`src/rtl/note_rom_arbiter.sv`:
```
// note_rom_arbiter: round-robin sharing of one synchronous note-table ROM
// among NUM_CH pitch lookup channels. Accepts one lookup per clock; each
// result returns to the issuing channel two cycles after its ack, with the
// channel tag following the ROM's one-cycle read latency.
module note_rom_arbiter #(
    parameter int NUM_CH = 4,
    parameter int ADDR_W = 8,
    parameter int DATA_W = 16
) (
    input  logic                     i_clk,
    input  logic                     i_rst_n,
    input  logic [NUM_CH-1:0]        i_req,
    input  logic [NUM_CH*ADDR_W-1:0] i_addr,
    output logic [NUM_CH-1:0]        o_ack,
    output logic [NUM_CH-1:0]        o_valid,
    output logic [DATA_W-1:0]        o_data,
    output logic [ADDR_W-1:0]        o_rom_addr,
    input  logic [DATA_W-1:0]        i_rom_data,
    output logic                     o_busy
);

    localparam int PTR_W = (NUM_CH > 1) ? $clog2(NUM_CH) : 1;
    localparam logic [NUM_CH-1:0] ONE_HOT0 = {{(NUM_CH-1){1'b0}}, 1'b1};

    logic [PTR_W-1:0] ptr;
    logic             gnt_found;
    logic [PTR_W-1:0] gnt_idx;
    logic [PTR_W-1:0] ptr_next;
    int               cand;

    // Tag of the lookup whose ROM address was just registered (stage 1)
    // and of the lookup whose ROM data is being read out (stage 2).
    logic             s1_vld;
    logic [PTR_W-1:0] s1_tag;
    logic             s2_vld;
    logic [PTR_W-1:0] s2_tag;

    // Round-robin search starting at ptr, wrapping past NUM_CH-1 to 0.
    always_comb begin
        gnt_found = 1'b0;
        gnt_idx   = '0;
        cand      = 0;
        for (int i = 0; i < NUM_CH; i++) begin
            cand = int'(ptr) + i;
            if (cand >= NUM_CH) begin
                cand = cand - NUM_CH;
            end
            if (!gnt_found && i_req[cand]) begin
                gnt_found = 1'b1;
                gnt_idx   = PTR_W'(cand);
            end
        end
    end

    // Pointer moves to the channel after the one just granted.
    always_comb begin
        if (int'(gnt_idx) == NUM_CH - 1) begin
            ptr_next = '0;
        end else begin
            ptr_next = gnt_idx + PTR_W'(1);
        end
    end

    // Grant stage: register ROM address, ack pulse and stage-1 tag.
    always_ff @(posedge i_clk or negedge i_rst_n) begin
        if (!i_rst_n) begin
            ptr        <= '0;
            o_rom_addr <= '0;
            o_ack      <= '0;
            s1_vld     <= 1'b0;
            s1_tag     <= '0;
        end else if (gnt_found) begin
            ptr        <= ptr_next;
            o_rom_addr <= i_addr[gnt_idx*ADDR_W +: ADDR_W];
            o_ack      <= ONE_HOT0 << gnt_idx;
            s1_vld     <= 1'b1;
            s1_tag     <= gnt_idx;
        end else begin
            o_ack      <= '0;
            s1_vld     <= 1'b0;
        end
    end

    // Stage-2 tag tracks the ROM registering its output.
    always_ff @(posedge i_clk or negedge i_rst_n) begin
        if (!i_rst_n) begin
            s2_vld <= 1'b0;
            s2_tag <= '0;
        end else begin
            s2_vld <= s1_vld;
            s2_tag <= s1_tag;
        end
    end

    // Output stage: capture ROM data with the matching one-hot valid.
    always_ff @(posedge i_clk or negedge i_rst_n) begin
        if (!i_rst_n) begin
            o_valid <= '0;
            o_data  <= '0;
        end else if (s2_vld) begin
            o_valid <= ONE_HOT0 << s2_tag;
            o_data  <= i_rom_data;
        end else begin
            o_valid <= '0;
        end
    end

    assign o_busy = s1_vld | s2_vld;

endmodule

```
`config.mk`:
```
export PLATFORM = ihp-sg13g2
export DESIGN_NAME = note_rom_arbiter
export DESIGN_NICKNAME = d
export VERILOG_FILES = /design/src/rtl/note_rom_arbiter.sv
export SDC_FILE = /design/constraint.sdc
export NUM_CORES = 1
export LEC_CHECK = 0
export BUFFER_PORTS_ARGS = -buffer_cell sg13g2_buf_1
export CAP_MARGIN = 0
export CORE_UTILIZATION = 41
export DETAILED_ROUTE_END_ITERATION = 7
export PLACE_DENSITY = 0.67
export SYNTH_ARGS = -nofsm -noshare
export SYNTH_HDL_FRONTEND = slang
export SYNTH_SLANG_ARGS = --single-unit
```
`constraint.sdc`:
```
create_clock -name i_clk -period 1.4 [get_ports i_clk]
set_input_delay 0.21 -clock i_clk [delete_from_list [all_inputs] [get_ports i_clk]]
set_output_delay 0.21 -clock i_clk [all_outputs]
set_load 0.01 [all_outputs]
```
`ihp-sg13g2_excerpts/config.mk`:
```
# Excerpt of ihp-sg13g2/config.mk
# A value set with ?= is a default, which the design's own settings replace.
export DONT_USE_CELLS += \
sg13g2_lgcp_1 \
sg13g2_sighold \
sg13g2_slgcp_1 \
sg13g2_dfrbp_2
export MIN_ROUTING_LAYER    ?= Metal2
export MAX_ROUTING_LAYER    ?= Metal5
```
`ihp-sg13g2_excerpts/tech.lef`:
```
# Excerpt of ihp-sg13g2/lef/sg13g2_tech.lef
LAYER Metal1
  TYPE ROUTING ;
  DIRECTION HORIZONTAL ;
  PITCH 0.42 ;
  WIDTH 0.16 ;
END Metal1
LAYER Metal2
  TYPE ROUTING ;
  DIRECTION VERTICAL ;
  PITCH 0.48 ;
  WIDTH 0.20 ;
END Metal2
LAYER Metal3
  TYPE ROUTING ;
  DIRECTION HORIZONTAL ;
  PITCH 0.42 ;
  WIDTH 0.20 ;
END Metal3
LAYER Metal4
  TYPE ROUTING ;
  DIRECTION VERTICAL ;
  PITCH 0.48 ;
  WIDTH 0.20 ;
END Metal4
LAYER Metal5
  TYPE ROUTING ;
  DIRECTION HORIZONTAL ;
  PITCH 0.42 ;
  WIDTH 0.20 ;
END Metal5
# Excerpt of ihp-sg13g2/lef/sg13g2_stdcell.lef
SITE CoreSite
  CLASS CORE ;
  SIZE 0.48 BY 3.78 ;
END CoreSite
```
`ihp-sg13g2_excerpts/setRC.tcl`:
```
# Excerpt of ihp-sg13g2/setRC.tcl
# kohm/um and pF/um, for estimates until the routed wires are extracted.
set_layer_rc -layer Metal2 -resistance 2.53519E-03 -capacitance 1.69121E-04
set_layer_rc -layer Metal3 -resistance 1.54329E-03 -capacitance 1.82832E-04
set_layer_rc -layer Metal4 -resistance 6.31424E-04 -capacitance 1.66454E-04
set_layer_rc -layer Metal5 -resistance 6.84051E-04 -capacitance 8.57431E-05
set_wire_rc -signal -resistance 2.07259E-03 -capacitance 1.73072E-04
set_wire_rc -clock -resistance 2.48603E-03 -capacitance 1.44812E-04
```
`ihp-sg13g2_excerpts/cells.lib`:
```
/* Parts of the Liberty data used for synthesis and timing (excerpt, values as in the source). It
   holds, for a selection of cell families, the type with the most total area after synthesis (run
   1). It also covers part of the worst setup path after layout (run 1). Some of that path's arcs
   have their delay table, in full. Of an arc's conditions, only those that set its delay on the
   path are kept. Everything else is left out. */
/* ihp-sg13g2/lib/sg13g2_stdcell_typ_1p20V_25C.lib */
library (sg13g2_stdcell_typ_1p20V_25C) {
  delay_model : table_lookup;
  capacitive_load_unit (1,pf);
  leakage_power_unit : "1pW";
  time_unit : "1ns";
  voltage_unit : "1V";
  nom_temperature : 25;
  nom_voltage : 1.2;
  operating_conditions (sg13g2_stdcell_typ_1p20V_25C) {
    process : 1;
    temperature : 25;
    voltage : 1.2;
  }
  lu_table_template (TIMING_DELAY_7x7ds1) {
    variable_1 : input_net_transition;
    variable_2 : total_output_net_capacitance;
  }
  cell (sg13g2_a221oi_1) {
    area : 14.5152;
    cell_leakage_power : 157.856;
    pin (Y) {
      direction : "output";
      function : "!((A1*A2)+(B1*B2)+C1)";
      max_capacitance : 0.3;
    }
    pin (A1) {
      direction : "input";
      capacitance : 0.00296655;
      rise_capacitance : 0.00294125;
      fall_capacitance : 0.00299185;
    }
    pin (A2) {
      direction : "input";
      capacitance : 0.00300247;
      rise_capacitance : 0.00305076;
      fall_capacitance : 0.00295419;
    }
    pin (B1) {
      direction : "input";
      capacitance : 0.00292453;
      rise_capacitance : 0.00291621;
      fall_capacitance : 0.00293285;
    }
    pin (B2) {
      direction : "input";
      capacitance : 0.00302059;
      rise_capacitance : 0.00308525;
      fall_capacitance : 0.00295594;
    }
    pin (C1) {
      direction : "input";
      capacitance : 0.0028559;
      rise_capacitance : 0.00293337;
      fall_capacitance : 0.00277843;
    }
  }
  cell (sg13g2_buf_2) {
    area : 9.072;
    pin (X) {
      direction : "output";
      function : "A";
      max_capacitance : 0.6;
      timing () {
        related_pin : "A";
        timing_sense : positive_unate;
        timing_type : combinational;
        cell_rise (TIMING_DELAY_7x7ds1) {
          index_1 ("0.0186, 0.0966, 0.174, 0.3294, 0.6408, 1.263, 2.5074");
          index_2 ("0.001, 0.0468, 0.078, 0.1296, 0.216, 0.36, 0.6");
          values ( \
            "0.0560683, 0.126202, 0.169967, 0.241918, 0.362315, 0.562233, 0.895548", \
            "0.0935084, 0.164723, 0.20844, 0.280341, 0.400506, 0.601202, 0.934418", \
            "0.117733, 0.190429, 0.234213, 0.306203, 0.42641, 0.626761, 0.960431", \
            "0.152792, 0.229717, 0.272788, 0.344359, 0.46425, 0.664215, 0.997503", \
            "0.200937, 0.287749, 0.330368, 0.401223, 0.520785, 0.719891, 1.05289", \
            "0.26609, 0.368462, 0.411913, 0.48229, 0.601108, 0.800279, 1.13212", \
            "0.354724, 0.48041, 0.528316, 0.600564, 0.719995, 0.917843, 1.24889" \
          );
        }
      }
    }
    pin (A) {
      direction : "input";
      capacitance : 0.00261926;
      rise_capacitance : 0.002663;
      fall_capacitance : 0.00257552;
    }
  }
  cell (sg13g2_dfrbpq_1) {
    area : 48.9888;
    cell_leakage_power : 510.516;
    pin (Q) {
      direction : "output";
      function : "IQ";
      max_capacitance : 0.3;
    }
    pin (CLK) {
      direction : "input";
      capacitance : 0.00276968;
      rise_capacitance : 0.00296935;
      fall_capacitance : 0.00253673;
    }
    pin (D) {
      direction : "input";
      capacitance : 0.00141962;
      rise_capacitance : 0.00140953;
      fall_capacitance : 0.00142972;
    }
    pin (RESET_B) {
      direction : "input";
      capacitance : 0.00508666;
      rise_capacitance : 0.00509659;
      fall_capacitance : 0.00507838;
    }
    ff (IQ,IQN) {
      clear : "RESET_B'";
      clocked_on : "CLK";
      next_state : "D";
    }
  }
  cell (sg13g2_mux2_1) {
    area : 18.144;
    cell_leakage_power : 246.339;
    pin (X) {
      direction : "output";
      function : "(!S*A0)+(S*A1)";
      max_capacitance : 0.3;
      timing () {
        related_pin : "S";
        timing_sense : negative_unate;
        timing_type : combinational;
        when : "(A0 * !A1)";
        cell_fall (TIMING_DELAY_7x7ds1) {
          index_1 ("0.0186, 0.0966, 0.174, 0.3294, 0.6408, 1.263, 2.5074");
          index_2 ("0.001, 0.0234, 0.039, 0.0648, 0.108, 0.18, 0.3");
          values ( \
            "0.138607, 0.204684, 0.240811, 0.299048, 0.395457, 0.555442, 0.821987", \
            "0.171992, 0.237997, 0.274246, 0.332492, 0.428918, 0.58914, 0.855724", \
            "0.193266, 0.259153, 0.295551, 0.353757, 0.450214, 0.610351, 0.876965", \
            "0.223782, 0.289763, 0.326061, 0.384371, 0.480781, 0.640974, 0.90745", \
            "0.268417, 0.334422, 0.370815, 0.429111, 0.525507, 0.685743, 0.952196", \
            "0.330238, 0.396961, 0.433315, 0.491585, 0.588106, 0.748273, 1.01484", \
            "0.412935, 0.481315, 0.517845, 0.576458, 0.672935, 0.833431, 1.0999" \
          );
        }
      }
    }
    pin (A0) {
      direction : "input";
      capacitance : 0.00278055;
      rise_capacitance : 0.00282301;
      fall_capacitance : 0.00273808;
    }
    pin (A1) {
      direction : "input";
      capacitance : 0.00288461;
      rise_capacitance : 0.0029269;
      fall_capacitance : 0.00284232;
    }
    pin (S) {
      direction : "input";
      capacitance : 0.00505031;
      rise_capacitance : 0.00509659;
      fall_capacitance : 0.00500403;
    }
  }
  cell (sg13g2_nor2_1) {
    area : 7.2576;
    cell_leakage_power : 82.9235;
    pin (Y) {
      direction : "output";
      function : "!(A+B)";
      max_capacitance : 0.3;
    }
    pin (A) {
      direction : "input";
      capacitance : 0.00304068;
      rise_capacitance : 0.00301218;
      fall_capacitance : 0.00306918;
    }
    pin (B) {
      direction : "input";
      capacitance : 0.00291906;
      rise_capacitance : 0.00299277;
      fall_capacitance : 0.00284534;
    }
  }
  cell (sg13g2_o21ai_1) {
    area : 9.072;
    cell_leakage_power : 126.64;
    pin (Y) {
      direction : "output";
      function : "!((A1+A2)*B1)";
      max_capacitance : 0.3;
    }
    pin (A1) {
      direction : "input";
      capacitance : 0.00337155;
      rise_capacitance : 0.00346418;
      fall_capacitance : 0.00327892;
    }
    pin (A2) {
      direction : "input";
      capacitance : 0.0033406;
      rise_capacitance : 0.00352754;
      fall_capacitance : 0.00315366;
    }
    pin (B1) {
      direction : "input";
      capacitance : 0.00320963;
      rise_capacitance : 0.00329962;
      fall_capacitance : 0.00311964;
    }
  }
}
```
Word level (Yosys, flattened, before mapping)
Cells that the tools add are included.

Flip-flop bits (word level): 40. Logic and storage cells: 64. Input bits: 54. Output and inout bits: 33.

Reductions and logical operators: 6. Magnitude comparators: 8. Add/sub/neg operators: 8. Shift operators: 3. Muxes and demuxes: 28. Eq/ne operators: 1. Bitwise logic cells: 1.

Operator list (count): $lt A32 B4 Y1 const B (4); $mux W32 (4); $shiftx A32 B6 Y8 (1); $mux W1 (13); $sub A3 B3 Y4 const B (3); $mux W2 (5); $ge A3 B3 Y1 const B (3); $bmux W1 S2 (4); $mux W4 (2); $shl A1 B2 Y4 const A (2); $add A2 B2 Y3 const B (2); $sub A2 B3 Y4 const B (1); $add A2 B1 Y3 const B (1); $ge A2 B3 Y1 const B (1); $logic_and A1 B1 Y1 (3); $logic_not A1 Y1 (3); $add A2 B1 Y2 const B (1); $eq A2 B1 Y1 const B (1); $or A1 B1 Y1 (1).

Depth between registers and ports, before layout
Gate-level depths: netlist (run 1).

Depth in word-level cells: 17. Depth in mapped cells: 7. Gate-level depth less buffers: 5.

Worst setup path before layout (run 1)
No wires, ideal clock.

Kind: register to register. From: register ptr[1]. To: register o_rom_addr[2]. Period minus slack after synthesis: 1.121 ns. Library setup time: 0.138 ns. Cell stages (with the launch flop): 8. Path slack: 0.279 ns. Arrival time: 0.983 ns. Buffers on the path: 2. Cells stage by stage: dfrbpq_1 > mux2_1 > o21ai_1 > buf_4 > or2_2 > buf_4 > nand2_1 > a221oi_1.

Cells in the longest elaborated chain, start to end: 16. Elaborated cells between the ends (all ways): 42.

Ends and longest elaborated chain: from (decl) (RTL line 25) `logic [PTR_W-1:0] ptr;`; from (signal assigned) (RTL line 73) `ptr <= ptr_next;`; parallel branches: the longest is 16 deep, another holds $sub A3 B3 Y4; to (signal assigned) (RTL line 74) `o_rom_addr <= i_addr[gnt_idx*ADDR_W +: ADDR_W];`; to (decl) (RTL line 17) `output logic [ADDR_W-1:0] o_rom_addr,`.

Parallel ways; which one is timed is not known. The select of a mux whose other input is x is not followed. A chain may end at the register's enable or synchronous reset.

Worst setup path after layout (run 1)
From: register ptr[1]. To: register o_rom_addr[3].

Same word-level chain as after synthesis.

Use of the excerpt's cells after synthesis (run 1)
Instances and area: dfrbpq_1 (count 40, total area 1959.6 um^2); mux2_1 (count 17, total area 308.4 um^2); o21ai_1 (count 21, total area 190.5 um^2); a221oi_1 (count 10, total area 145.2 um^2); nor2_1 (count 16, total area 116.1 um^2); other types (18) (count 60, total area 522.5 um^2); all cells (count 164, total area 3242.3 um^2).

Worst setup path after layout (run 1), arc by arc
Extracted parasitics: loads include the wires, and delays are computed at the effective capacitance, not at the whole load.

Kind: register to register. Clock arrival at the launching flip-flop: 0.2203 ns.

Arcs: dfrbpq_2 (arc CLK to Q, edges rise to rise, input wire delay 0.0000 ns, input transition 0.0410 ns, output load 0.0348 pF, cell delay 0.2309 ns); mux2_1 (arc S to X, edges rise to fall, input wire delay 0.0005 ns, input transition 0.0810 ns, output load 0.0050 pF, cell delay 0.1772 ns); o21ai_1 (arc A1 to Y, edges fall to rise, input wire delay 0.0000 ns, input transition 0.0414 ns, output load 0.0161 pF, cell delay 0.1817 ns); or2_2 (arc A to X, edges rise to rise, input wire delay 0.0001 ns, input transition 0.1874 ns, output load 0.0261 pF, cell delay 0.1809 ns); buf_2 (arc A to X, edges rise to rise, input wire delay 0.0002 ns, input transition 0.0680 ns, output load 0.0368 pF, cell delay 0.1346 ns); o21ai_1 (arc A2 to Y, edges rise to fall, input wire delay 0.0008 ns, input transition 0.0845 ns, output load 0.0049 pF, cell delay 0.0771 ns); a221oi_1 (arc A2 to Y, edges fall to rise, input wire delay 0.0000 ns, input transition 0.0520 ns, output load 0.0024 pF, cell delay 0.1440 ns).

Arrival time: 1.3484 ns. Data required time: 1.4837 ns. Path slack: 0.1352 ns.

==> out/results.md, run 1 <==
| Item | Value |
|---|---|
| Number of DRC violations after detailed routing | 0 |
| Worst slack at placement | 76.0 ps |
| Net count of the mapped netlist | 218 |
| Detailed-routing iteration count for the pre-antenna-repair pass | 4 |
| Hold worst-path end | o_rom_addr[6] |
| Number of placed I/O pins | 87 |
| Top delay family on crit path | compound AO/OA/AOI/OAI gates |
| Ys flop type | sg13g2_dfrbpq_1 |
| Antenna violations before repair | 0 |
| CTS Root Cell | sg13g2_buf_4 |
| Launching element type of the critical path | flop |
| Worst Hold Class | in2reg |
| Maximum vdd drop | 0.00329 V |
| Max-slew headroom | 91.3% |
| Wirelength per Cell | 24.8 um |
| Final layout net count | 330 |
| Detailed Place HPWL | 5.48 mm |
| Post-synthesis instance area | 3240 um^2 |
| Cell count after synthesis | 164 |
| Clock input transition at the sequential cells of the worst setup and hold paths | 40 ps |
| Maximum achievable frequency | 791 MHz |
| Core Area | 7680 um^2 |
| Clk Latency, worst-skew pair | 220 ps |
| Distinct cell type count after synthesis | 23 |
| Placer Congestion | 0.577 |
| Yosys warning count | 1 |
| Max-capacitance violation count | 0 |
| Mean Syn Cell Area | 19.8 um^2 |
| Cell count of the worst hold path | 3 |
| Placed standard-cell area | 3940 um^2 |
| Tightest Pin Transition | 217 ps |
| Share of post-route cells with drive strength above 1 | 6.93% |
| Die width | 124 um |
| Clock buffer count from CTS | 9 |
| Setup Viol. Count Final | 0 |
| Outcome | finished, final reports clean |
| Critical path, cell by cell | mux2_1 -> o21ai_1 -> or2_2 -> buf_2 -> o21ai_1 -> a221oi_1 |
| TritonCTS clock tree | done |
| Full die area | 15400 um^2 |
| Pins over their fanout limit | 0 |
| Period utilization | 90.3% |
| Worst-case register-to-register setup slack | 140 ps |
| Min Clock Period, post-route | 1260 ps |
| Largest net degree at the start of global routing | 9 |
| Critical path data arrival time | 1350 ps |
| Residual overflow from global routing | 0 |
| CP Buf/Inv Count | 1 |
| Via count of the first global-routing pass | 1594 |
| Count of fill cells added during filler insertion | 435 |
| Capturing point of the worst reg2reg path | o_rom_addr[3] |
| Overall fraction of global-route tracks in use | 6.14% |
| Aggregate negative setup slack | 0 ps |
| Final hold viol count | 0 |
| Detailed Route WL | 6.78 mm |
| Maximum fanout count along the critical path | 8 |
| Wire length of the first global-routing pass | 10.3 mm |
| Clock buffer depth | 2 |
| Antenna Violating Nets Remaining | 0 |
| Max Transition Viols Final | 0 |
| Final setup slack of the worst path | 135 ps |
| P_leak | 0.243 uW |
| Clock sink total | 40 |
| Critical setup path kind | reg2reg |
| Post-route cell area | 4100 um^2 |
| Vert. Die Dim | 124 um |
| Origin of the worst min-delay path | i_addr[22] |
| CTS H-tree depth | 3 |
| Worst flop-to-flop path startpoint | ptr[1] |
| Via count normalized by instance count | 5.62 |
| Synth area leader | sg13g2_dfrbpq_1 |
| Standard-cell rows | 23 |
| Total vias in the final route | 1539 |
| CP dominant cell by count | sg13g2_o21ai_1 |
| RSZ-0062 raised after global routing | no |
| Worst r2r path cells | 6 |
| Highest cell delay on the worst timing path | 230 ps |
| P&R area growth vs syn | 26.5% |
| Post-synthesis sequential area ratio | 60.4% |
| Nature of the critical path endpoint | flop |
| Port bufs | 86 |
| Iteration-0 DRC Markers | 87 |
| Data required, critical path | 1480 ps |
| Tap cell instance count | 0 |
| Share of the synthesized area in the top cell type | 60.4% |
| Worst-path cell with the longest stage delay | sg13g2_dfrbpq_2 |
| Final Skew | 2.76 ps |
| Number of register bits inferred by synthesis | 40 |
| Diode insertion count for antenna repair | 0 |
| Starting density of the core | 42.2% |
| Synth top area cells | sg13g2_dfrbpq_1 60%, sg13g2_mux2_1 9.5%, sg13g2_o21ai_1 5.9% |
| Power per Cell Area | 733 nW/um^2 |
==> area by class of cell <==
| cell class | instances | area [um^2] | area share, % |
|---|---|---|---|
| flip-flops and latches | 40 | 1960 | 47.8 |
| multi-input cells | 103 | 1120 | 27.4 |
| repair buffers | 108 | 807 | 19.7 |
| clock buffers | 9 | 131 | 3.19 |
| inverters | 14 | 76.2 | 1.86 |
==> layer usage <==
layer   track usage (%)  up-vias  wire [um]
Metal2             14.5      704       3440
Metal5                0        -          0
Metal4                0        0         31
Metal3             10.6       16       3320
Metal1                -      819          -
==> stage by stage <==
step                      hold WS [ps]  cells  total power, uW  util [%]
after CTS                          146    270             3010      53.0
after global placement             195    261             2520      51.3
after floorplan                    191    164             2300         -
final                              154    274             3000      53.4
after detailed placement           196    261             2530      51.3
after global routing               134    274             3150      53.4
==> report_power, final <==
| part | switching (uW) | internal (uW) |
|---|---|---|
| sequential | 82.4 | 1850 |
| combinational | 328 | 270 |
| clock | 242 | 235 |
==> cell usage in the layout, fill, tap and decap left out, types with 4 or more instances in the layout <==
master / synthesis / routed
sg13g2_a21oi_1: 8 / 8
sg13g2_a221oi_1: 10 / 10
sg13g2_buf_1: 4 / 103
sg13g2_buf_2: 0 / 4
sg13g2_buf_4: 2 / 9
sg13g2_dfrbpq_1: 40 / 39
sg13g2_inv_1: 14 / 14
sg13g2_mux2_1: 17 / 17
sg13g2_nand2_1: 10 / 10
sg13g2_nor2_1: 16 / 16
sg13g2_nor2b_1: 7 / 7
sg13g2_o21ai_1: 21 / 21
==> sequential cells by signal, summed over array words and instances, names as in the netlist <==
signal	count
o_ack	4
o_data	16
o_rom_addr	8
o_valid	4
ptr	2
s1_tag	2
s1_vld	1
s2_tag	2
s2_vld	1
==> cells by family (layout without fill, tap and decap cells) <==
family	after synthesis	after routing	synth area share (%)
mux	17	17	9.51
compound gates	41	41	13.4
flops	40	40	60.4
buf+inv	21	131	4.87
simple gates	45	45	11.8
==> cells in the mapped netlist, types with 2 or more instances <==
master	instances
sg13g2_nand2_1	10
sg13g2_o21ai_1	21
sg13g2_dfrbpq_1	40
sg13g2_nor2_1	16
sg13g2_nor2b_1	7
sg13g2_mux2_1	17
sg13g2_a221oi_1	10
sg13g2_inv_1	14
sg13g2_nand3b_1	2
sg13g2_nand2b_1	2
sg13g2_buf_4	2
sg13g2_a21oi_1	8
sg13g2_or2_1	2
sg13g2_buf_1	4
==> tightest hold or removal path, delay by kind of cell <==
kind	cells	cell delay, ps
buffers and inverters	1	50
AOI/OAI and AO/OA	1	50
and+or+nand+nor	1	30
==> how the worst max path moves through the flow <==
stage | end | slack [ps] | startpoint | cells after the start
floorplan | o_rom_addr[2] | 280 | ptr[1] | 7
global placement | o_rom_addr[4] | 140 | ptr[1] | 6
detailed placement | o_rom_addr[0] | 80 | ptr[1] | 6
CTS | o_rom_addr[4] | 70 | ptr[1] | 6
global route | o_rom_addr[0] | 30 | ptr[1] | 6
finish | o_rom_addr[3] | 140 | ptr[1] | 6
==> repair_timing <==
| action | in CTS | in global routing |
|---|---|---|
| hold buffers | 0 | 0 |
| endpoints found under the hold margin | 0 | 0 |
| gates resized for setup | 0 | 1 |
| endpoints found under the setup margin | 0 | 4 |
| setup buffers | 0 | 4 |
(Power assumes the default switching activity.)
==> run 2: changes to the inputs <==
--- a/config.mk
+++ b/config.mk
@@ -7,9 +7,11 @@
 export LEC_CHECK = 0
 export BUFFER_PORTS_ARGS = -buffer_cell sg13g2_buf_1
 export CAP_MARGIN = 0
+export CORE_MARGIN = 20
 export CORE_UTILIZATION = 41
 export DETAILED_ROUTE_END_ITERATION = 7
 export PLACE_DENSITY = 0.67
+export RECOVER_POWER = 25
 export SYNTH_ARGS = -nofsm -noshare
 export SYNTH_HDL_FRONTEND = slang
 export SYNTH_SLANG_ARGS = --single-unit
==> constraint.sdc (replaced) <==
create_clock -name i_clk -period 1.4 [get_ports i_clk]
set_input_delay 0.14 -clock i_clk [delete_from_list [all_inputs] [get_ports i_clk]]
set_output_delay 0.14 -clock i_clk [all_outputs]
set_load 0.01 [all_outputs]
==> run 2 against run 1 <==
Against the previous run: combinational power shrank 0.8%; fmax grew 3.0%; core utilization grew 1.7 points; cell area shrank 1.4%; global-route usage grew 0.082 points; sequential cell count is the same; sequential share of layout area grew 0.62 points; die area grew 8.2%; first-iteration DRC count shrank 36%; clock skew grew 0.84 ps; register-to-register slack gained 40 ps; largest cell class unchanged; largest power group unchanged.
==> out/results.md, run 2 (synthesized netlist as in run 1, its figures left out) <==
| Item | Value | Change |
|---|---|---|
| GRT Max-Usage Layer | Metal2 |  |
| Critical setup path kind | reg2reg |  |
| Highest cell delay on the worst timing path | 260 ps | +30 ps |
| Via count of the first global-routing pass | 1661 | +4.2% |
| Footprint of the flip-flops and latches | 1960 um^2 | about the same |
| Maximum achievable frequency | 814 MHz | +3.0% |
| Setup Viol. Count Final | 0 | unchanged |
| Tap cell instance count | 0 | unchanged |
| Origin of the worst min-delay path | i_addr[4] |  |
| Standard-cell rows | 22 | -4.3% |
| Antenna Violating Nets Remaining | 0 | unchanged |
| Iteration-0 DRC Markers | 56 | -36% |
| Outcome | finished, final reports clean |  |
| Footprint of the multi-input gates | 1120 um^2 | unchanged |
| Metal4 Track Usage GR | 0% | unchanged |
| Commonest non-fill, non-tap cells in the layout | 100 x sg13g2_buf_1, 40 x sg13g2_dfrbpq_1, 21 x sg13g2_o21ai_1, 17 x sg13g2_mux2_1, 16 x sg13g2_nor2_1 |  |
| Clock buffer count from CTS | 9 | unchanged |
| Vert. Die Dim | 129 um | +4.0% |
| Detailed Place HPWL | 5.92 mm | +8.0% |
| Worst-path cell with the longest stage delay | sg13g2_dfrbpq_1 |  |
| Critical path data arrival time | 1310 ps | -40 ps |
| Full die area | 16600 um^2 | +8.2% |
| Overall fraction of global-route tracks in use | 6.23% | +0.082 points |
| Worst-case register-to-register setup slack | 170 ps | +40 ps |
| Final hold viol count | 0 | unchanged |
| GRT Metal2 Usage | 14.6% | +0.15 points |
| Aggregate negative setup slack | 0 ps | unchanged |
| Setup Buffers After CTS | 0 | unchanged |
| RSZ-0062 raised after global routing | no |  |
| Maximum vdd drop | 0.00350 V | +6.5% |
| Max Transition Viols Final | 0 | unchanged |
| Cell count of the worst hold path | 3 | unchanged |
| Wirelength per Cell | 26.3 um | +6.4% |
| Nature of the critical path endpoint | flop |  |
| Core Area | 7340 um^2 | -4.3% |
| Clock sink total | 40 | unchanged |
| Clock buffer depth | 2 | unchanged |
| Hold worst-path end | o_rom_addr[4] |  |
| Period utilization | 87.7% | -2.6 points |
| Largest net degree at the start of global routing | 9 | unchanged |
| Number of DRC violations after detailed routing | 0 | unchanged |
| P_leak | 0.225 uW | -7.7% |
| Share of post-route cells with drive strength above 1 | 5.95% | -0.99 points |
| CTS H-tree depth | 3 | unchanged |
| Critical path, cell by cell | mux2_1 -> o21ai_1 -> buf_1 -> buf_1 -> o21ai_1 -> o21ai_1 -> a221oi_1 |  |
| Launching element type of the critical path | flop |  |
| Via count normalized by instance count | 5.65 | +0.54% |
| Max-slew headroom | 90.1% | -1.2 points |
| Final layout net count | 325 | -1.5% |
| Final Skew | 3.60 ps | +0.840 ps |
| Die width | 129 um | +4.0% |
| Data required, critical path | 1480 ps | about the same |
| Clk Latency, worst-skew pair | 220 ps | about the same |
| Detailed-routing iteration count for the pre-antenna-repair pass | 4 | unchanged |
| Worst r2r path cells | 7 | +1 |
| Top Registers | o_data: 16 flops, o_rom_addr: 8 flops |  |
| Min Clock Period, post-route | 1230 ps | -36.8 ps |
| Power per Cell Area | 738 nW/um^2 | +0.72% |
| Placer Congestion | 0.601 | +4.3% |
| Count of fill cells added during filler insertion | 410 | -5.7% |
| Pins over their fanout limit | 0 | unchanged |
| Max-capacitance violation count | 0 | unchanged |
| CP dominant cell by count | sg13g2_o21ai_1 |  |
| Diode insertion count for antenna repair | 0 | unchanged |
| GR Layer Usage Metal3 | 10.7% | +0.14 points |
| Residual overflow from global routing | 0 | unchanged |
| Starting density of the core | 44.1% | +1.9 points |
| Tightest Pin Transition | 248 ps | +31.1 ps |
| Most frequent standard cell in the layout excluding fill and tap cells | sg13g2_buf_1 |  |
| TritonCTS clock tree | done |  |
| Port bufs | 86 | unchanged |
| Maximum fanout count along the critical path | 8 | unchanged |
| Capturing point of the worst reg2reg path | o_rom_addr[5] |  |
| Clock input transition at the sequential cells of the worst setup and hold paths | 40 ps | about the same |
| P&R area growth vs syn | 24.7% |  |
| First element of the critical path | ptr[1] |  |
| Antenna violations before repair | 0 | unchanged |
| Worst flop-to-flop path startpoint | ptr[1] |  |
| CTS Root Cell | sg13g2_buf_4 |  |
| Final setup slack of the worst path | 172 ps | +36.8 ps |
| Number of hold buffers added after cts | 0 | unchanged |
| Post-cts sizing count | 0 | unchanged |
| Wire length of the first global-routing pass | 11.1 mm | +6.9% |
| Number of flip-flops under the largest register name | 16 | unchanged |
| Worst slack at placement | 186 ps | +110 ps |
| Total vias in the final route | 1519 | -1.3% |
| Number of placed I/O pins | 87 | unchanged |
| Worst Hold Class | in2reg |  |
| Register with the highest flop count | o_data |  |
| Detailed Route WL | 7.09 mm | +4.5% |
-- run 2: changes by cell type in the layout (fill, tap and decap cells not counted) --
cell,before,now
sg13g2_dfrbpq_2,1,0
sg13g2_buf_2,4,3
sg13g2_dfrbpq_1,39,40
sg13g2_buf_8,1,0
sg13g2_buf_1,103,100
-- run 2: cell type report --
| cell class | instances | share of cell area, % |
|---|---|---|
| Sequential cell | 40 | 48.5 |
| Multi-Input combinational cell | 103 | 27.8 |
| Timing Repair Buffer | 103 | 18.6 |
| Clock buffer | 9 | 3.23 |
| Inverter | 14 | 1.88 |
-- run 2: metal layers --
metal	wire length (um)	vias up	share of wire [%]
Metal1	-	812	-
Metal2	3280	687	46
Metal3	3710	20	52
Metal4	86	0	1.2
Metal5	0	-	0
-- run 2: through the flow --
stage	cells	hold WS, ps	utilization (%)	power, uW	cell area [um^2]
floorplan	164	191	-	2300	3240
global placement	260	194	53.6	2540	3930
detailed placement	260	196	53.6	2550	3930
CTS	269	76.5	55.3	3020	4060
global route	269	77.1	55.1	3140	4040
finish	269	86.1	55.1	2980	4040
-- run 2: worst max path at each step --
stage | to | slack, ps
finish | o_rom_addr[5] | 170
global route | o_rom_addr[3] | 50
CTS | o_rom_addr[5] | 180
detailed placement | o_rom_addr[5] | 190
global placement | o_rom_addr[5] | 220
floorplan | o_rom_addr[2] | 280
-- run 2: worst max-delay path, delay by kind of cell (launching register included) --
kind / cells / cell delay, ps
compound gates: 4 / 340
buf+inv: 2 / 300
flops: 1 / 260
mux: 1 / 190
-- run 2: power by group --
part / switching (uW) / internal (uW)
Clock: 225 / 235
Sequential: 87.8 / 1840
Combinational: 334 / 259
==> run 3: changes to the inputs <==
--- a/config.mk
+++ b/config.mk
@@ -5,12 +5,12 @@
 export SDC_FILE = /design/constraint.sdc
 export NUM_CORES = 1
 export LEC_CHECK = 0
+export ABC_AREA = 1
 export BUFFER_PORTS_ARGS = -buffer_cell sg13g2_buf_1
-export CAP_MARGIN = 0
 export CORE_MARGIN = 20
 export CORE_UTILIZATION = 41
 export DETAILED_ROUTE_END_ITERATION = 7
-export PLACE_DENSITY = 0.67
+export PLACE_DENSITY = 0.65
 export RECOVER_POWER = 25
 export SYNTH_ARGS = -nofsm -noshare
 export SYNTH_HDL_FRONTEND = slang
==> run 3 against run 2 <==
Against the previous run: wire length is 11% higher; clock power increased by 3%; register-to-register slack worse by 170 ps; setup slack got worse by 170 ps; sequential share of layout area shrank 7.0 points; global-route usage is 0.056 points lower; critical path depth increased by 5; cell area up 17%; sequential cell count unchanged.
==> out/results.md, run 3 <==
| Item | Value | Change |
|---|---|---|
| Antenna violations before repair | 0 | unchanged |
| Wirelength per Cell | 23.3 um | -12% |
| Leading cell type by number of instances after synthesis | sg13g2_nand2_1 |  |
| Placer Congestion | 0.591 | -1.7% |
| Net count of the mapped netlist | 269 | +23% |
| Tap cell instance count | 0 | unchanged |
| Non-Filler Instances | 337 | +25% |
| Most frequent standard cell in the layout excluding fill and tap cells | sg13g2_buf_1 |  |
| Maximum vdd drop | 0.0155 V | +340% |
| Power per Cell Area | 1120 nW/um^2 | +52% |
| Vert. Die Dim | 133 um | +3.4% |
| TritonCTS clock tree | done |  |
| Detailed-routing iteration count for the pre-antenna-repair pass | 4 | unchanged |
| Via count normalized by instance count | 5.27 | -6.7% |
| Full die area | 17800 um^2 | +7.0% |
| Iteration-0 DRC Markers | 62 | +11% |
| Critical path, cell by cell | inv_2 -> buf_1 -> nand2_1 -> nand2_2 -> nor2_2 -> nand4_1 -> buf_1 -> nor2b_2 -> nor2_2 -> a21oi_1 -> nor2b_1 -> nor2_1 |  |
| Total vias in the final route | 1775 | +17% |
| Core Area | 8100 um^2 | +10% |
| Capturing point of the worst reg2reg path | o_rom_addr[7] |  |
| Placed standard-cell area | 4370 um^2 | +11% |
| Post-route cell area | 4730 um^2 | +17% |
| Worst-case register-to-register setup slack | 5 ps | -170 ps |
| Diode insertion count for antenna repair | 0 | unchanged |
| Critical path data arrival time | 1500 ps | +190 ps |
| Post-synthesis sequential area ratio | 54.8% | -5.6 points |
| Tightest Pin Transition | 223 ps | -25.6 ps |
| Distinct cell type count after synthesis | 22 | -4.3% |
| Setup Viol. Count Final | 0 | unchanged |
| Mean Syn Cell Area | 16.6 um^2 | -16% |
| Final Skew | 6.26 ps | +2.66 ps |
| Pins over their fanout limit | 0 | unchanged |
| Data required, critical path | 1500 ps | +20 ps |
| Worst-path cell with the longest stage delay | sg13g2_dfrbpq_2 |  |
| Yosys warning count | 1 | unchanged |
| Clock sink total | 40 | unchanged |
| CTS H-tree depth | 3 | unchanged |
| Launching element type of the critical path | flop |  |
| Final layout net count | 393 | +21% |
| Cell count of the worst hold path | 2 | -1 |
| Min Clock Period, post-route | 1400 ps | +167 ps |
| Share of post-route cells with drive strength above 1 | 17.5% | +12 points |
| Largest net degree at the start of global routing | 9 | unchanged |
| Max-slew headroom | 91.1% | +1.0 points |
| Post-route total power | 5280 uW | +77% |
| Standard-cell rows | 23 | +4.5% |
| Top Registers | o_data: 16 flops, o_rom_addr: 8 flops |  |
| Antenna Violating Nets Remaining | 0 | unchanged |
| RSZ-0062 raised after global routing | yes |  |
| Clock buffer count from CTS | 9 | unchanged |
| Cell count after synthesis | 215 | +31% |
| Nature of the critical path endpoint | flop |  |
| Highest cell delay on the worst timing path | 220 ps | -40 ps |
| Detailed Route WL | 7.84 mm | +11% |
| Die width | 133 um | +3.4% |
| Detailed Place HPWL | 6.40 mm | +8.2% |
| P&R area growth vs syn | 32.2% |  |
| Critical setup path kind | reg2reg |  |
| Maximum fanout count along the critical path | 6 | -2 |
| Period utilization | 99.7% | +12 points |
| Max-capacitance violation count | 0 | unchanged |
| Clk Latency, worst-skew pair | 230 ps | about the same |
| Maximum achievable frequency | 717 MHz | -12% |
| Post-synthesis instance area | 3570 um^2 | +10% |
| Number of placed I/O pins | 87 | unchanged |
| Hold worst-path end | o_data[0] |  |
| Port bufs | 86 | unchanged |
| Number of register bits inferred by synthesis | 40 | unchanged |
| Cell total after placement | 321 | +23% |
| Number of flip-flops under the largest register name | 16 | unchanged |
| Commonest non-fill, non-tap cells in the layout | 106 x sg13g2_buf_1, 39 x sg13g2_dfrbpq_1, 33 x sg13g2_nand2_1, 25 x sg13g2_nand3_1 |  |
| Synth top area cells | sg13g2_dfrbpq_1 55%, sg13g2_nand2_1 8.9%, sg13g2_mux2_1 8.1% |  |
| Tightest hold margin | 104 ps | +18.2 ps |
| Final standard cell utilization of the core | 58.4% | +3.3 points |
| Worst r2r path cells | 12 | +5 |
| P_leak | 0.235 uW | +4.7% |
| Synth area leader | sg13g2_dfrbpq_1 |  |
| Via count of the first global-routing pass | 1883 | +13% |
| Residual overflow from global routing | 0 | unchanged |
| Worst flop-to-flop path startpoint | ptr[0] |  |
| Worst Hold Class | in2reg |  |
| Number of DRC violations after detailed routing | 0 | unchanged |
| Top post-synthesis cells by count | 44 x sg13g2_nand2_1, 40 x sg13g2_dfrbpq_1, 25 x sg13g2_nand3_1, 25 x sg13g2_nor2_1, 16 x sg13g2_mux2_1 |  |
| Starting density of the core | 44.2% | about the same |
| Register with the highest flop count | o_data |  |
| Final hold viol count | 0 | unchanged |
| Overall fraction of global-route tracks in use | 6.17% | -0.056 points |
| Origin of the worst min-delay path | i_rom_data[0] |  |
| Wire length of the first global-routing pass | 11.8 mm | +6.7% |
| Max Transition Viols Final | 0 | unchanged |
| Outcome | finished, final reports clean |  |
| Clock buffer depth | 2 | unchanged |
| Share of the synthesized area in the top cell type | 54.8% | -5.6 points |
| Ys flop type | sg13g2_dfrbpq_1 |  |
| Clock input transition at the sequential cells of the worst setup and hold paths | 50 ps | about the same |
| CTS Root Cell | sg13g2_buf_4 |  |
run 3: changes by cell type after synthesis, sizes merged, moves of 7 or more:
cell / change
nor3: +7
o21ai: -20
a221oi: -10
nand2: +36
nor2: +12
nand3: +25
run 3: worst max-delay path, delay by kind of cell (launching register included):
family	cells	cell delay (ps)
AOI/OAI and AO/OA	1	90
buffers and inverters	3	240
DFF	1	220
and+or+nand+nor	8	720
run 3: what timing repair did:
item | CTS | global route
resized for setup | 2 | 36
setup endpoints to repair | 7 | 8
hold buffers | 0 | 0
setup buffers | 3 | 5
pin swaps | 2 | 14
run 3: how the worst max path moves through the flow:
stage / startpoint / endpoint / depth (start not counted)
floorplan: ptr[0] / o_rom_addr[0] / 12
global route: ptr[0] / o_rom_addr[3] / 13
finish: ptr[0] / o_rom_addr[7] / 12
CTS: ptr[0] / o_rom_addr[0] / 13
global placement: ptr[0] / o_rom_addr[5] / 11
detailed placement: ptr[0] / o_rom_addr[0] / 14
run 3: cell type report:
cell class | instances | area (um^2)
Inverter | 15 | 85.3
Multi-Input combinational cell | 153 | 1550
Timing Repair Buffer | 120 | 1000
Fill cell | 460 | 3370
Clock buffer | 9 | 131
Sequential cell | 40 | 1960
run 3: through the flow:
stage,worst slack [ps],setup TNS (ps)
final,4.54,0
after detailed placement,-57.9,-335
after global routing,-111,-712
after floorplan,154,0
after global placement,-2.10,-2.10
after CTS,3.76,0
run 3: kinds of logic (layout without fill, tap and decap cells):
kind of cell	count (synthesis)	after routing	synth area share, %
buffers and inverters	22	144	4.82
AOI/OAI and AO/OA	13	13	3.50
xor gates and xnor gates	2	2	0.812
and+or+nand+nor	122	122	27.9
DFF	40	40	54.8
muxes	16	16	8.12
run 3: where the power goes:
part	switching, uW	internal, uW	total [uW]
Combinational	1310	1230	2540
Sequential	121	2140	2270
Clock	241	235	476
run 3: layer usage:
layer   routed length, um  up-vias  global-route usage [%]
Metal3               3930       23                    10.8
Metal4                101        0                       0
Metal2               3810      772                    14.3
Metal5                  0        -                       0
Metal1                  -      980                       -
